[config.mk]
export PLATFORM = asap7
export DESIGN_NAME = uart_rx
export DESIGN_NICKNAME = d
export VERILOG_FILES = /design/src/rtl/uart_rx.sv
export SDC_FILE = /design/constraint.sdc
export NUM_CORES = 1
export LEC_CHECK = 0
export ABC_AREA = 1
export BUFFER_PORTS_ARGS = -buffer_cell BUFx2_ASAP7_75t_R
export CAP_MARGIN = 5
export CORE_ASPECT_RATIO = 0.7
export CORE_MARGIN = 1
export CORE_UTILIZATION = 40
export CORNER = TC
export CTS_BUF_LIST = BUFx8_ASAP7_75t_R
export CTS_CLUSTER_DIAMETER = 40
export CTS_CLUSTER_SIZE = 8
export DETAILED_ROUTE_END_ITERATION = 6
export GPL_TIMING_DRIVEN = 0
export PLACE_DENSITY = 0.63
export SETUP_SLACK_MARGIN = 20.0
export SLEW_MARGIN = 10
export SYNTH_ARGS = -nofsm -noshare
export SYNTH_HDL_FRONTEND = slang
export SYNTH_SLANG_ARGS = --single-unit
export TNS_END_PERCENT = 10
[constraint.sdc]
# times in ps, capacitances in fF
create_clock -name clk -period 690 [get_ports clk]
set_input_delay 138 -clock clk [delete_from_list [all_inputs] [get_ports clk]]
set_output_delay 138 -clock clk [all_outputs]
set_load 0.5 [all_outputs]
[src/rtl/uart_rx.sv]
// ----------------------------------------------------------------------------
// uart_rx : serial receiver for the board UART link (counterpart of uart_tx).
//
// Recovers start / 8 data bits LSB-first / optional even parity / stop frames
// from the asynchronous rx pin. It uses a free-running fractional-accumulator
// tick at OVERSAMPLE x the line rate. Each good byte is presented as a
// one-clock rx_valid strobe.
//
// Optional feature: define UART_RX_PARITY_EN to expect one even-parity bit
// after the data bits. Without it, frames are 8N1 and parity_err is tied to 0.
//
// Ports
//   clk         in   1  system clock
//   reset       in   1  asynchronous reset, active-high
//   rx          in   1  serial line, asynchronous to clk, idle high
//   rx_data     out  8  last correctly received byte (held until the next one)
//   rx_valid    out  1  one-cycle strobe: rx_data updated this cycle
//   frame_err   out  1  one-cycle strobe: stop bit sampled low
//   parity_err  out  1  one-cycle strobe: parity mismatch
//   busy        out  1  high from start-bit acceptance until frame end
// ----------------------------------------------------------------------------
module uart_rx #(
    parameter int CLK_IN     = 40000000,
    parameter int BAUD_RATE  = 115200,
    parameter int OVERSAMPLE = 16
) (
    input  logic       clk,
    input  logic       reset,
    input  logic       rx,
    output logic [7:0] rx_data,
    output logic       rx_valid,
    output logic       frame_err,
    output logic       parity_err,
    output logic       busy
);

    localparam int SCNT_W = $clog2(OVERSAMPLE);

    localparam logic [27:0] STEP_W  = 28'(BAUD_RATE * OVERSAMPLE);
    localparam logic [27:0] LIMIT_W = 28'(CLK_IN);
    localparam logic [26:0] STEP    = 27'(BAUD_RATE * OVERSAMPLE);
    localparam logic [26:0] LIMIT   = 27'(CLK_IN);

    localparam logic [SCNT_W-1:0] HALF_M1 = SCNT_W'(OVERSAMPLE / 2 - 1);
    localparam logic [SCNT_W-1:0] FULL_M1 = SCNT_W'(OVERSAMPLE - 1);

    typedef enum logic [2:0] {
        WAIT_IDLE,
        IDLE,
        START,
        DATA,
        PARITY,
        STOP
    } state_t;

    state_t            state;
    logic [SCNT_W-1:0] scnt;
    logic [2:0]        bidx;
    logic [7:0]        shift;
    logic [26:0]       acc;
    logic [27:0]       acc_sum;
    logic              tick;
    logic              bit_centre;
    logic              rx_p0;
    logic              rx_s;

`ifdef UART_RX_PARITY_EN
    logic              par_bit;
    logic              parity_err_r;

    // Even parity: data bits plus parity bit must XOR to zero.
    function automatic logic parity_bad(input logic [7:0] d, input logic p);
        return (^d) ^ p;
    endfunction

    assign parity_err = parity_err_r;
`else
    assign parity_err = 1'b0;
`endif

    // ---- stage p0/p1: two-flop synchroniser for the asynchronous line ----
    always_ff @(posedge clk or posedge reset) begin
        if (reset) begin
            rx_p0 <= 1'b1;
            rx_s  <= 1'b1;
        end else begin
            rx_p0 <= rx;
            rx_s  <= rx_p0;
        end
    end

    // ---- oversample tick: fractional accumulator, free running ----
    // The wrapped value acc+STEP-CLK_IN is always below STEP, so 27-bit
    // modular arithmetic gives the exact remainder; only the compare needs
    // the carry bit.
    assign acc_sum = {1'b0, acc} + STEP_W;
    assign tick    = (acc_sum >= LIMIT_W);

    always_ff @(posedge clk or posedge reset) begin
        if (reset) begin
            acc <= '0;
        end else if (tick) begin
            acc <= acc + STEP - LIMIT;
        end else begin
            acc <= acc + STEP;
        end
    end

    assign bit_centre = tick && (scnt == FULL_M1);

    // ---- data capture: sampled at each data/parity bit centre ----
    always_ff @(posedge clk) begin
        if (state == DATA && bit_centre) begin
            shift <= {rx_s, shift[7:1]};
        end
`ifdef UART_RX_PARITY_EN
        if (state == PARITY && bit_centre) begin
            par_bit <= rx_s;
        end
`endif
    end

    // ---- frame FSM with registered strobes ----
    always_ff @(posedge clk or posedge reset) begin
        if (reset) begin
            state        <= WAIT_IDLE;
            scnt         <= '0;
            bidx         <= '0;
            rx_data      <= '0;
            rx_valid     <= 1'b0;
            frame_err    <= 1'b0;
            busy         <= 1'b0;
`ifdef UART_RX_PARITY_EN
            parity_err_r <= 1'b0;
`endif
        end else begin
            rx_valid     <= 1'b0;
            frame_err    <= 1'b0;
`ifdef UART_RX_PARITY_EN
            parity_err_r <= 1'b0;
`endif
            case (state)
                // Wait for the line to be seen high before arming, so a line
                // stuck low is not taken as an endless string of start bits.
                WAIT_IDLE: begin
                    if (tick && rx_s) begin
                        state <= IDLE;
                    end
                end

                IDLE: begin
                    if (!rx_s) begin
                        state <= START;
                        scnt  <= '0;
                    end
                end

                // Confirm the start bit at its centre; a pulse shorter than
                // half a bit is a glitch and is dropped silently.
                START: begin
                    if (tick) begin
                        if (scnt == HALF_M1) begin
                            if (!rx_s) begin
                                state <= DATA;
                                scnt  <= '0;
                                bidx  <= '0;
                                busy  <= 1'b1;
                            end else begin
                                state <= IDLE;
                            end
                        end else begin
                            scnt <= scnt + SCNT_W'(1);
                        end
                    end
                end

                DATA: begin
                    if (tick) begin
                        if (scnt == FULL_M1) begin
                            scnt <= '0;
                            bidx <= bidx + 3'd1;
                            if (bidx == 3'd7) begin
`ifdef UART_RX_PARITY_EN
                                state <= PARITY;
`else
                                state <= STOP;
`endif
                            end
                        end else begin
                            scnt <= scnt + SCNT_W'(1);
                        end
                    end
                end

                PARITY: begin
                    if (tick) begin
                        if (scnt == FULL_M1) begin
                            scnt  <= '0;
                            state <= STOP;
                        end else begin
                            scnt <= scnt + SCNT_W'(1);
                        end
                    end
                end

                // Decide at the stop-bit centre; returning to IDLE here (mid
                // stop bit) lets a back-to-back start edge be caught.
                STOP: begin
                    if (tick) begin
                        if (scnt == FULL_M1) begin
                            scnt <= '0;
                            busy <= 1'b0;
                            if (!rx_s) begin
                                frame_err <= 1'b1;
                                state     <= WAIT_IDLE;
`ifdef UART_RX_PARITY_EN
                            end else if (parity_bad(shift, par_bit)) begin
                                parity_err_r <= 1'b1;
                                state        <= IDLE;
`endif
                            end else begin
                                rx_valid <= 1'b1;
                                rx_data  <= shift;
                                state    <= IDLE;
                            end
                        end else begin
                            scnt <= scnt + SCNT_W'(1);
                        end
                    end
                end

                default: state <= WAIT_IDLE;
            endcase
        end
    end

endmodule
# After elaboration in Yosys (flattened, before gate mapping)
# Index checks and enable logic that the tools add are counted.
[totals]
register_bits = 58
inputBits = 3
wordCells = 92
[classes]
add_sub_neg = 5
order_cmp = 1
n_eq_ne = 21
mux = 41
reduce_logical = 13
[op_table]
columns = ["cell", "count"]
rows = [
  ["$mux W3", 16],
  ["$add A27 B21 Y28 const B", 1],
  ["$ge A28 B26 Y1 const B", 1],
  ["$add A27 B21 Y27 const B", 1],
  ["$mux W27", 1],
  ["$sub A27 B26 Y27 const B", 1],
  ["$ne A2 B2 Y1 const B", 11],
  ["$mux W4", 5],
  ["$pmux W3 S6", 1],
  ["$mux W1", 14],
  ["$pmux W4 S3", 1],
  ["$reduce_and A6 Y1", 2],
  ["$reduce_and A11 Y1", 1],
  ["$eq A3 B3 Y1 const B", 3],
  ["$eq A3 B2 Y1 const B", 2],
  ["$pmux W3 S2", 1],
  ["$add A4 B1 Y4 const B", 1],
  ["$eq A4 B3 Y1 const B", 1],
  ["$eq A4 B4 Y1 const B", 1],
  ["$ne A2 B1 Y1 const B", 2],
  ["$reduce_and A4 Y1", 1],
  ["$reduce_bool A2 Y1", 2],
  ["$add A3 B1 Y3 const B", 1],
  ["$eq A3 B1 Y1 const B", 1],
  ["7 further kinds", 9],
]

# Longest topological paths before layout
# Gate-level depths: netlist of run 1.
[depth]
ltp_word = 5
depth_mapped = 16
depth_no_buf = 15

# Least setup slack after synthesis of run 1
# Ideal clock, no wire load.
[synth_timing]
path_type = "register to register"
startpoint = "register acc[14]"
endpoint = "register rx_data[6]"
setup_ps = 26.9
arrival_time_ps = 381.8
t_required_ps = 663.1
setup_slack_ps = 281.2
stages_incl_launch_ff = 16
n_path_buf = 2
path_cell_list = "DFFASRHQNx1 -> NOR2x2 -> NAND2x2 -> OA21x2 -> NAND2x1 -> XNOR2x1 -> INVx2 -> NAND2x1 -> AOI21x1 -> NOR2x2 -> NAND2x2 -> AND3x1 -> BUFx6f -> BUFx12f -> NAND2x1 -> OAI21x1"
[synth_between]
elab_chain_cells = 3
[synth_lines]
columns = ["item", "line_no", "source"]
rows = [
  ["start: declaration", "60", "logic [26:0] acc;"],
  ["start signal: assignment", "103", "acc <= acc + STEP - LIMIT;"],
  ["start signal: assignment", "105", "acc <= acc + STEP;"],
  ["$add A27 B21 Y28", "96", "assign acc_sum = {1'b0, acc} + STEP_W;"],
  ["$ge A28 B26 Y1", "97", "assign tick = (acc_sum >= LIMIT_W);"],
  ["$reduce_and A4 Y1 (no line)", "n/a", ""],
  ["end signal: assignment", "223", "rx_data <= shift;"],
  ["end: declaration", "30", "output logic [7:0] rx_data,"],
]
# Every way passes these cells.
# A chain may end at the register's enable or synchronous reset.

# Worst setup path after layout of run 1
# Same ends and word-level chain as after synthesis.

==> results.md, run 1 <==
* Status: completed
* Psw at 0.00009857 W
* Tcrit/Tclk final at 0.6408
* Highest routed layer: M5
* Iter 0 DRT Violations at 75
* DRT Wirelength at 750 um
* Depth of the CTS H-tree at 2
* Netlist Area Pre-Place at 48.51 um^2
* Total CTS buffers at 5
* Max IR drop VDD at 1478 uV
* CP dominant cell by count: NAND2x1
* Routed wl M3 at 319 um
* DPL Wire Length at 593.8 um
* Relative slew slack at 0.6417
* TritonCTS clock tree: done
* Seq pwr share at 0.331
* CTS root buf: BUFx8
* CP Launch Type: flip-flop
* Row Count at 33
* Via count of the first global-routing pass at 2814
* Setup TNS at 0 ps
* Leakage at 46.44 nW
* Distinct cell type count after synthesis at 36
* Register area at 17.88 um^2
* Die X at 15.16 um
* Post-synth top area cell: DFFASRHQNx1
* Worst R2R Setup Slack at 248 ps
* Worst Hold End: rx_s$_DFF_PP1_
* Vias per std cell at 6.030
* Largest net degree at the start of global routing at 25
* Ys Warns at 1
* Routed via count at 2967
* Flops & latches, synth at 49
* Dpl cells at 484
* # clock sinks at 49
* Buffers added on ports at 13
* Routability cong. at 0.5354
* Most common cell after layout, fill and taps aside: INVx1
* Top cells by area, synth: DFFASRHQNx1 (32%), OAI21x1 (11%), NAND2x1 (8.8%)
* Syn Inst Count at 364
* Async S/R FF share, synth at 0.8367
* Fin nets at 428
* Slew @ Worst Pin at 114.7 ps
* Pre-antenna DRT Iters at 3
* Initial core utilization at 0.4149
* DR DRC count at 0
* RSZ-0062 raised after global routing: false
* Worst hold start: rx_p0$_DFF_PP1_
* Fill cell count at 594
* Post-synth top area share at 0.3204
* Worst skew pair latency at 51 ps
* Max incr delay on CP at 75 ps
* Proportion of layout cells with a drive suffix above 1 at 0.2136
* Sequential share of the synthesized area at 0.3685
* I/O pin count at 15
* Synth Flop Type: DFFASRHQNx1
* Placed instance area at 53.38 um^2
* Net Sw Frac at 0.4371
* Diode count at 0
* Core ar. at 116.9 um^2
* R2R Path End: rx_data[6]$_DFFE_PP0P_
* GR Util All Layers at 0.05906
* Syn_area_per_cell at 0.1333 um^2
* Worst path arrival time at 475 ps
* Post-route ant nets at 0
* Post-cts gate resize count at 0
* Int Power at 0.0001269 W
* FF-to-FF Start: acc[14]$_DFF_PP0_
* Post-Layout Cell Count at 492
* Design Area, Final at 55.01 um^2
* Wire per inst at 1.524 um
* Area occupied by multi-input gates at 26.46 um^2
* Comb pwr share at 0.394
* Min-Delay Path Class: reg2reg
* Endpoints failing setup at 0
* Final clock skew at 3.056 ps
* Post-layout minimum cycle time at 442.2 ps
* Crit path cell chain: NOR2x2, NAND2x2, OA21x2, NAND2x1, XNOR2x1, INVx2, NAND2x1, AOI21x1, NOR2x2, NAND2x2, AND3x1, BUFx6f, BUFx12f, NAND2x1, OAI21x1
* Pins Over Slew Limit at 0
* FMAX at 2262 MHz
* Crit Path Max Fanout at 10
* M4 routed WL at 50 um
* M2 Wirelength at 368 um
* CP Data Required Time at 723 ps
* Clock transition at path regs at 21 ps
* Power Dens Cells at 4099 mW/mm^2
* Area Growth Syn to Fin at 13.40%
* Critical path class: reg2reg
* Fin. Hold Viols at 0
* Most frequent cells in the layout: INVx1 (62), NAND2x1 (49), OAI21x1 (44), DFFASRHQNx1 (41), TIEHIx1 (41)
* Worst hold stages at 1
* R2r worst-path depth at 15
* First-pass GRT wire length at 1309 um
* CTS Hold Bufs at 0
* Total gr overflow at 0
* CTS max path bufs at 2
* Die Y at 11.21 um
* Clock share of power at 0.275
* Max cap viols at 0
* Post-CTS Setup Bufs at 0
* Crit end category: flip-flop
* Total die area at 170.0 um^2
* Slowest CP cell: DFFASRHQNx1
[synth_stat cells, types with 2 or more instances]
master	instances
NOR2x1	31
OR3x1	3
DFFASRHQNx1	41
OAI21x1	44
AND3x1	12
AND2x2	10
AND4x1	3
OA21x2	4
DFFHQNx1	8
BUFx6f	3
XOR2x2	17
XNOR2x2	3
BUFx12f	2
AND2x4	2
AO21x1	15
OR2x2	2
AOI21x1	13
NAND3x1	6
INVx2	5
NAND2x2	5
NOR2x2	9
INVx1	63
NAND3x2	2
NAND2x1	49
[area by class of cell]
| type | count | share of cell area |
|---|---|---|
| tap | 66 | 0.03499 |
| clock buffer | 5 | 0.01590 |
| tie | 42 | 0.03340 |
| inverter | 68 | 0.05566 |
| timing repair buffer | 14 | 0.02147 |
| clock inverter | 3 | 0.01378 |
| multi-input combinational | 239 | 0.4810 |
| buffer | 6 | 0.01882 |
| sequential | 49 | 0.3249 |
[power groups by stage]
stage               clock [W]  combinational, W  sequential, W
floorplan                   0         0.0000809      0.0000759
finish              0.0000621         0.0000888      0.0000746
detailed placement          0         0.0000891      0.0000767
global placement            0         0.0000881      0.0000766
global route        0.0000662         0.0000940      0.0000750
CTS                 0.0000640         0.0000894      0.0000747
[critical path: cells and delay by family, from the launching register on]
| kind | cells | cell delay, ps |
|---|---|---|
| simple gates | 8 | 184 |
| xor+xnor | 1 | 34 |
| flops | 1 | 75 |
| buf+inv | 3 | 60 |
| compound gates | 3 | 63 |
[registers in the layout (all words and copies together) (netlist names)]
register and flops:
frame_err 1, rx_p0 1, rx_data 8, state 3, acc 18, rx_valid 1, scnt 4, shift 8
rx_s 1, busy 1, bidx 3
[cell families after synthesis]
logic type | Yosys count | synth area share
AO/OA/AOI/OAI | 79 | 0.1806
XOR/XNOR | 22 | 0.07334
adder cells (fa/ha/maj) | 1 | 0.002705
buffers and inverters | 74 | 0.08416
flip-flops | 49 | 0.3685
other | 2 | 0.001803
AND/OR/NAND/NOR | 137 | 0.2888
[how the worst max path moves through the flow]
stage | from | end
floorplan | acc[14]$_DFF_PP0_ | rx_data[6]$_DFFE_PP0P_
finish | acc[14]$_DFF_PP0_ | rx_data[6]$_DFFE_PP0P_
detailed placement | acc[14]$_DFF_PP0_ | rx_data[6]$_DFFE_PP0P_
global route | acc[14]$_DFF_PP0_ | rx_data[6]$_DFFE_PP0P_
CTS | acc[14]$_DFF_PP0_ | rx_data[6]$_DFFE_PP0P_
global placement | acc[14]$_DFF_PP0_ | rx_data[6]$_DFFE_PP0P_
[layer usage]
metal	track usage	vias to the layer above
M2	0.1629	1650
M1	-	1206
M7	0	-
M6	0	0
M4	0.01650	11
M3	0.09891	100
M5	0.01195	0
[per-stage QoR]
stage | hold slack (ps) | total power (W) | setup slack (ps) | utilization
floorplan | 46.63 | 0.0001568 | 281.2 | -
global placement | 47.19 | 0.0001647 | 246.6 | 0.4544
detailed placement | 48.00 | 0.0001658 | 249.5 | 0.4565
CTS | 47.57 | 0.0002281 | 250.2 | 0.4705
global route | 48.68 | 0.0002351 | 230.0 | 0.4705
finish | 46.95 | 0.0002255 | 247.8 | 0.4705
Power figures use the tool's default switching activity.
==> run 2, diff against run 1 <==
--- a/config.mk
+++ b/config.mk
@@ -17,7 +17,7 @@
 export CTS_CLUSTER_SIZE = 8
 export DETAILED_ROUTE_END_ITERATION = 6
 export GPL_TIMING_DRIVEN = 0
-export PLACE_DENSITY = 0.63
+export PLACE_DENSITY = 0.65
 export SETUP_SLACK_MARGIN = 20.0
 export SLEW_MARGIN = 10
 export SYNTH_ARGS = -nofsm -noshare
==> constraint.sdc (replaced) <==
# times in ps, capacitances in fF
create_clock -name clk -period 398 [get_ports clk]
set_input_delay 79.6 -clock clk [delete_from_list [all_inputs] [get_ports clk]]
set_output_delay 79.6 -clock clk [all_outputs]
set_load 0.5 [all_outputs]
==> results.md, run 2 (synthesis results as in run 1) <==
* Final clock skew at 2.921 ps (-0.1350 ps)
* Clock share of power at 0.259 (-0.016)
* Total gr overflow at 0 (unchanged)
* Die Y at 11.21 um (unchanged)
* DRT Wirelength at 771 um (+2.8%)
* Crit end category: flip-flop
* CTS root buf: BUFx8
* # clock sinks at 49 (unchanged)
* Leakage at 55.10 nW (+19%)
* Post-route ant nets at 0 (unchanged)
* DPL Wire Length at 583.4 um (-1.8%)
* Power Total at 0.0003931 W (+74%)
* Critical path class: reg2reg
* Status: completed
* Tcrit/Tclk final at 0.9851 (+0.3443)
* Total CTS buffers at 5 (unchanged)
* Int Power at 0.0002231 W (+76%)
* Post-layout minimum cycle time at 392.1 ps (-50.10 ps)
* CP Launch Type: flip-flop
* I/O pin count at 15 (unchanged)
* FF-to-FF Start: acc[14]$_DFF_PP0_
* Most frequent cells in the layout: INVx1 (60), NAND2x1 (45), OAI21x1 (44), DFFASRHQNx1 (41), TIEHIx1 (41)
* Worst skew pair latency at 50 ps (about the same)
* Fin nets at 463 (+8.2%)
* Largest Register: acc
* Initial core utilization at 0.4149 (unchanged)
* CP Data Required Time at 430 ps (-293 ps)
* CTS max path bufs at 2 (unchanged)
* Net Sw Frac at 0.4324 (-0.004729)
* Core ar. at 116.9 um^2 (unchanged)
* Worst Setup EP: rx_data[0]$_DFFE_PP0P_
* Relative slew slack at 0.6057 (-0.03595)
* Depth of the CTS H-tree at 2 (unchanged)
* Slew @ Worst Pin at 126.2 ps (+11.50 ps)
* Comb pwr share at 0.413 (+0.019)
* Register area at 17.88 um^2 (unchanged)
* Largest regs: acc: 18 flops, rx_data: 8 flops, shift: 8 flops
* Worst path arrival time at 425 ps (-51 ps)
* Crit Path Max Fanout at 7 (-3)
* Routability cong. at 0.5259 (-1.8%)
* Clock transition at path regs at 20 ps (about the same)
* Power Dens Cells at 6724 mW/mm^2 (+64%)
* Min-Delay Path Class: in2reg
* Pre-antenna DRT Iters at 4 (+1)
* R2r worst-path depth at 15 (unchanged)
* Via count of the first global-routing pass at 2923 (+3.9%)
* Die X at 15.16 um (unchanged)
* Area Growth Syn to Fin at 20.53%
* Hold slack at 28.72 ps (-18.23 ps)
* Max reg flops at 18 (unchanged)
* Max cap viols at 0 (unchanged)
* Fin. Hold Viols at 0 (unchanged)
* Post-Layout Cell Count at 527 (+7.1%)
* Vias per std cell at 5.901 (-2.1%)
* DR DRC count at 0 (unchanged)
* Diode count at 0 (unchanged)
* Iter 0 DRT Violations at 71 (-5.3%)
* CTS Hold Bufs at 0 (unchanged)
* Fill cell count at 613 (+3.2%)
* Largest net degree at the start of global routing at 26 (+4.0%)
* Dpl cells at 484 (unchanged)
* Buffers added on ports at 13 (unchanged)
* GR Util All Layers at 0.05977 (+0.0007145)
* Psw at 0.0001700 W (+72%)
* TritonCTS clock tree: done
* Max IR drop VDD at 3520 uV (+140%)
* Total die area at 170.0 um^2 (unchanged)
* Pins Over Slew Limit at 0 (unchanged)
* First-pass GRT wire length at 1330 um (+1.6%)
* Routed via count at 3110 (+4.8%)
* FMAX at 2551 MHz (+13%)
* Area occupied by multi-input gates at 26.96 um^2 (+1.9%)
* Seq pwr share at 0.329 (-0.002)
* Proportion of layout cells with a drive suffix above 1 at 0.2950 (+0.08140)
* Wire per inst at 1.463 um (-4.0%)
* R2R Path End: rx_data[0]$_DFFE_PP0P_
* Endpoints failing setup at 0 (unchanged)
* Row Count at 33 (unchanged)
* Crit. Startpoint: acc[14]$_DFF_PP0_
* RSZ-0062 raised after global routing: true
* Most common cell after layout, fill and taps aside: INVx1
* Worst R2R Setup Slack at 6 ps (-242 ps)
[run 2: how the worst min path moves through the flow]
| stage | start | end | slack [ps] | depth (start not counted) |
|---|---|---|---|---|
| 6_report | rx | rx_p0$_DFF_PP1_ | 29 | 1 |
| 5_1_grt | rx | rx_p0$_DFF_PP1_ | 27 | 1 |
| 4_1_cts | rx | rx_p0$_DFF_PP1_ | 28 | 1 |
| 3_5_place_dp | rx_p0$_DFF_PP1_ | rx_s$_DFF_PP1_ | 48 | 1 |
| 3_3_place_gp | rx_p0$_DFF_PP1_ | rx_s$_DFF_PP1_ | 47 | 1 |
| 2_1_floorplan | rx_p0$_DFF_PP1_ | rx_s$_DFF_PP1_ | 47 | 1 |
[run 2: routing by layer]
layer	wire length (um)	share of wire	up-vias	GRT usage
M2	378	0.49	1729	0.1582
M4	44	0.057	10	0.01626
M6	0	0	0	0
M5	10	0.013	0	0.01220
M3	338	0.44	95	0.1061
M7	0	0	-	0
M1	-	-	1276	-
[run 2: worst max-delay path, stage by stage (launching register included)]
cell and delay [ps]:
DFFASRHQNx1 69, NOR2x2 30, NAND2x2 30, OA21x2 32, NAND2x1 12, XNOR2x1 32
INVx2 12, NAND2x1 10, AOI21x1 17, NOR2x2 19, NAND2x2 14, AND3x1 29
BUFx6f 24, BUFx6f 20, NAND2x1 10, OAI21x1 8
[run 2: power groups by stage]
stage | sequential (W) | combinational (W) | clock, W
5_1_grt | 0.000130 | 0.000170 | 0.000109
6_report | 0.000129 | 0.000162 | 0.000102
3_3_place_gp | 0.000133 | 0.000153 | 0
3_5_place_dp | 0.000133 | 0.000154 | 0
2_1_floorplan | 0.000132 | 0.000140 | 0
4_1_cts | 0.000129 | 0.000162 | 0.000104
[run 2: cell type report]
class,instances,share of cell area
buffer,6,0.01771
clock buffer,5,0.01496
clock inverter,3,0.004738
inverter,68,0.05362
multi-input combinational,239,0.4611
sequential,49,0.3057
tap,66,0.03292
tie,42,0.03142
timing repair buffer,49,0.07781
[run 2: metrics by stage]
| step | setup slack (ps) | util | area, um^2 | TNS (ps) |
|---|---|---|---|---|
| 6_report | 5.922 | 0.5001 | 58.47 | 0 |
| 5_1_grt | -6.437 | 0.5001 | 58.47 | -88.03 |
| 4_1_cts | 7.315 | 0.4963 | 58.03 | 0 |
| 3_5_place_dp | -42.72 | 0.4565 | 53.38 | -562.4 |
| 3_3_place_gp | -40.37 | 0.4544 | 53.13 | -496.3 |
| 2_1_floorplan | -7.715 | - | 50.26 | -19.20 |
[run 2: what timing repair did]
| action | 4_1_cts | 5_1_grt |
|---|---|---|
| pin swaps | 26 | 16 |
| setup buffers | 31 | 3 |
| gates resized for setup | 13 | 3 |
| setup endpoints to repair | 40 | 44 |
| cloned | 1 | 0 |
==> run 3, diff against run 2 <==
--- a/config.mk
+++ b/config.mk
@@ -17,7 +17,7 @@
 export CTS_CLUSTER_SIZE = 8
 export DETAILED_ROUTE_END_ITERATION = 6
 export GPL_TIMING_DRIVEN = 0
-export PLACE_DENSITY = 0.65
+export PLACE_DENSITY_LB_ADDON = 0.15
 export SETUP_SLACK_MARGIN = 20.0
 export SLEW_MARGIN = 10
 export SYNTH_ARGS = -nofsm -noshare
==> results.md, run 3 (synthesis results as in run 1) <==
* Status: completed
* Routability cong. at 0.5448 (+3.6%)
* Setup TNS at 0 ps (unchanged)
* Max IR drop VDD at 2574 uV (-27%)
* Depth of the CTS H-tree at 2 (unchanged)
* Largest Register: acc
* Max incr delay on CP at 74 ps (+5 ps)
* CTS root buf: BUFx8
* Int Power at 0.0002235 W (+0.17%)
* Routed via count at 3162 (+1.7%)
* Most frequent cells in the layout: INVx1 (59), NAND2x1 (44), OAI21x1 (44), DFFASRHQNx1 (41), TIEHIx1 (41)
* Post-route ant nets at 0 (unchanged)
* CP Data Required Time at 433 ps (+2 ps)
* Vias per std cell at 5.955 (+0.91%)
* Max cap viols at 0 (unchanged)
* Total CTS buffers at 5 (unchanged)
* Fill cell count at 626 (+2.1%)
* Endpoints failing setup at 0 (unchanged)
* Die X at 15.16 um (unchanged)
* Comb pwr share at 0.410 (-0.003)
* Power Total at 0.0003961 W (+0.76%)
* Seq pwr share at 0.326 (-0.003)
* DRT Wirelength at 808 um (+4.8%)
* CTS max path bufs at 2 (unchanged)
* Pins Over Slew Limit at 0 (unchanged)
* Setup slack after layout at 1.623 ps (-4.299 ps)
* Pre-antenna DRT Iters at 4 (unchanged)
* CP bufs+invs at 2 (-1)
* Worst R2R Setup Slack at 2 ps (-4 ps)
* TritonCTS clock tree: done
* Slowest CP cell: DFFASRHQNx1
* Fin. Hold Viols at 0 (unchanged)
* Highest routed layer: M5
* # clock sinks at 49 (unchanged)
* Routed wl M3 at 358 um (+5.9%)
* Core Util, Final at 0.5082 (+0.008106)
* CP dominant cell by count: OAI21x1
* First-pass GRT wire length at 1377 um (+3.5%)
* Total gr overflow at 0 (unchanged)
* Min-Delay Path Class: in2reg
* Via count of the first global-routing pass at 2954 (+1.1%)
* Largest net degree at the start of global routing at 22 (-15%)
* CTS Hold Bufs at 0 (unchanged)
* Net Sw Frac at 0.4357 (+0.003301)
* Die Y at 11.21 um (unchanged)
* GR Util All Layers at 0.06240 (+0.002627)
* Crit end category: flip-flop
* Final clock skew at 3.215 ps (+0.2936 ps)
* RSZ-0062 raised after global routing: true
* Proportion of layout cells with a drive suffix above 1 at 0.3032 (+0.008215)
* Critical path class: reg2reg
* Initial core utilization at 0.4149 (unchanged)
* R2r worst-path depth at 14 (-1)
* I/O pin count at 15 (unchanged)
* FMAX at 2523 MHz (-1.1%)
* WP depth at 14 (-1)
* Core ar. at 116.9 um^2 (unchanged)
* Total die area at 170.0 um^2 (unchanged)
* Largest regs: acc: 18 flops, rx_data: 8 flops, shift: 8 flops
* Max reg flops at 18 (unchanged)
* Wire per inst at 1.522 um (+4.0%)
* Worst skew pair latency at 51 ps (about the same)
* CP Launch Type: flip-flop
* Diode count at 0 (unchanged)
* Clock share of power at 0.264 (+0.005)
* Worst path arrival time at 431 ps (+7 ps)
* DPL Wire Length at 596.4 um (+2.2%)
* Area Growth Syn to Fin at 22.48%
* Most common cell after layout, fill and taps aside: INVx1
* Leakage at 57.31 nW (+4.0%)
* Slew @ Worst Pin at 107.3 ps (-18.92 ps)
* M2 Wirelength at 394 um (+4.2%)
* Relative slew slack at 0.6648 (+0.05912)
* Post-layout minimum cycle time at 396.4 ps (+4.299 ps)
* Pre-CTS WS at -45.55 ps (-2.830 ps)
* Buffers added on ports at 13 (unchanged)
* Crit Path Max Fanout at 5 (-2)
* Power Dens Cells at 6667 mW/mm^2 (-0.85%)
* M4 routed WL at 44 um (unchanged)
* DR DRC count at 0 (unchanged)
* Crit path cell chain: NOR2x2, OAI21x1, NOR2x1, OAI21x1, XOR2x2, NAND2x1, OAI21x1, NOR2x2, BUFx6f, AOI21x1, BUFx6f, NAND2x2, NOR2x1, AO21x1
* Largest delay contributor family on the critical path: compound AO/OA/AOI/OAI gates
* Worst hold stages at 1 (unchanged)
* Fin nets at 467 (+0.86%)
* Clock transition at path regs at 20 ps (about the same)
* Row Count at 33 (unchanged)
* Iter 0 DRT Violations at 92 (+30%)
* Tcrit/Tclk final at 0.9959 (+0.01080)
* Psw at 0.0001726 W (+1.5%)
[run 3: cell types whose count changed in the layout (fill, tap and decap cells not counted), sizes merged]
cell,change
INV,-1
BUF,+4
CKINVDC,+1
[run 3: stage by stage]
step | instances | instance area (um^2) | hold WS, ps
after floorplan | 404 | 50.26 | 46.63
after global placement | 483 | 53.13 | 46.91
after detailed placement | 484 | 53.41 | 47.51
after CTS | 528 | 58.66 | 27.72
after global routing | 531 | 59.41 | 26.80
final | 531 | 59.41 | 28.64
[run 3: cell type report]
cell class                      count  area [um^2]  area share
Buffer                              6        1.035     0.01742
Clock buffer                        5       0.8748     0.01472
Clock inverter                      3       0.5103    0.008589
Inverter                           68        3.120     0.05252
Multi-Input combinational cell    239        26.96      0.4537
Sequential cell                    49        17.88      0.3009
Tap cell                           66        1.925     0.03239
Tie cell                           42        1.837     0.03092
Timing Repair Buffer               53        5.278     0.08883
[run 3: worst register-to-register path, stage delays in order, from the launching register on]
cell and delay (ps):
DFFASRHQNx1 74, NOR2x2 32, OAI21x1 19, NOR2x1 21
OAI21x1 24, XOR2x2 49, NAND2x1 13, OAI21x1 18
NOR2x2 18, BUFx6f 22, AOI21x1 27, BUFx6f 27
NAND2x2 9, NOR2x1 10, AO21x1 17
[run 3: layer usage]
metal,global-route usage,vias up
M1,-,1284
M2,0.1670,1777
M3,0.1104,88
M4,0.01696,13
M5,0.01121,0
M6,0,0
M7,0,-
[run 3: power by group through the flow]
stage | logic, W | clock network (W) | registers (W)
2_1_floorplan | 0.000140 | 0 | 0.000132
3_5_place_dp | 0.000155 | 0 | 0.000133
3_3_place_gp | 0.000153 | 0 | 0.000133
5_1_grt | 0.000172 | 0.000111 | 0.000130
4_1_cts | 0.000162 | 0.000107 | 0.000129
6_report | 0.000162 | 0.000105 | 0.000129
[run 3: path summary, 6_finish.rpt]
| kind | from | to |
|---|---|---|
| min in group asynchronous | reset | rx_data[5]$_DFFE_PP0P_ |
| max in group asynchronous | reset | rx_p0$_DFF_PP1_ |
| max | acc[22]$_DFF_PP0_ | busy$_DFFE_PP0P_ |
| max reg2reg | acc[22]$_DFF_PP0_ | busy$_DFFE_PP0P_ |
| min | rx | rx_p0$_DFF_PP1_ |
| min reg2reg | rx_p0$_DFF_PP1_ | rx_s$_DFF_PP1_ |
[run 3: what timing repair did]
action	in CTS	in global routing
cloned	1	0
setup buffers	35	3
resized for setup	8	8
endpoints found under the hold margin	0	0
pin swaps	21	33
setup endpoints to repair	41	43
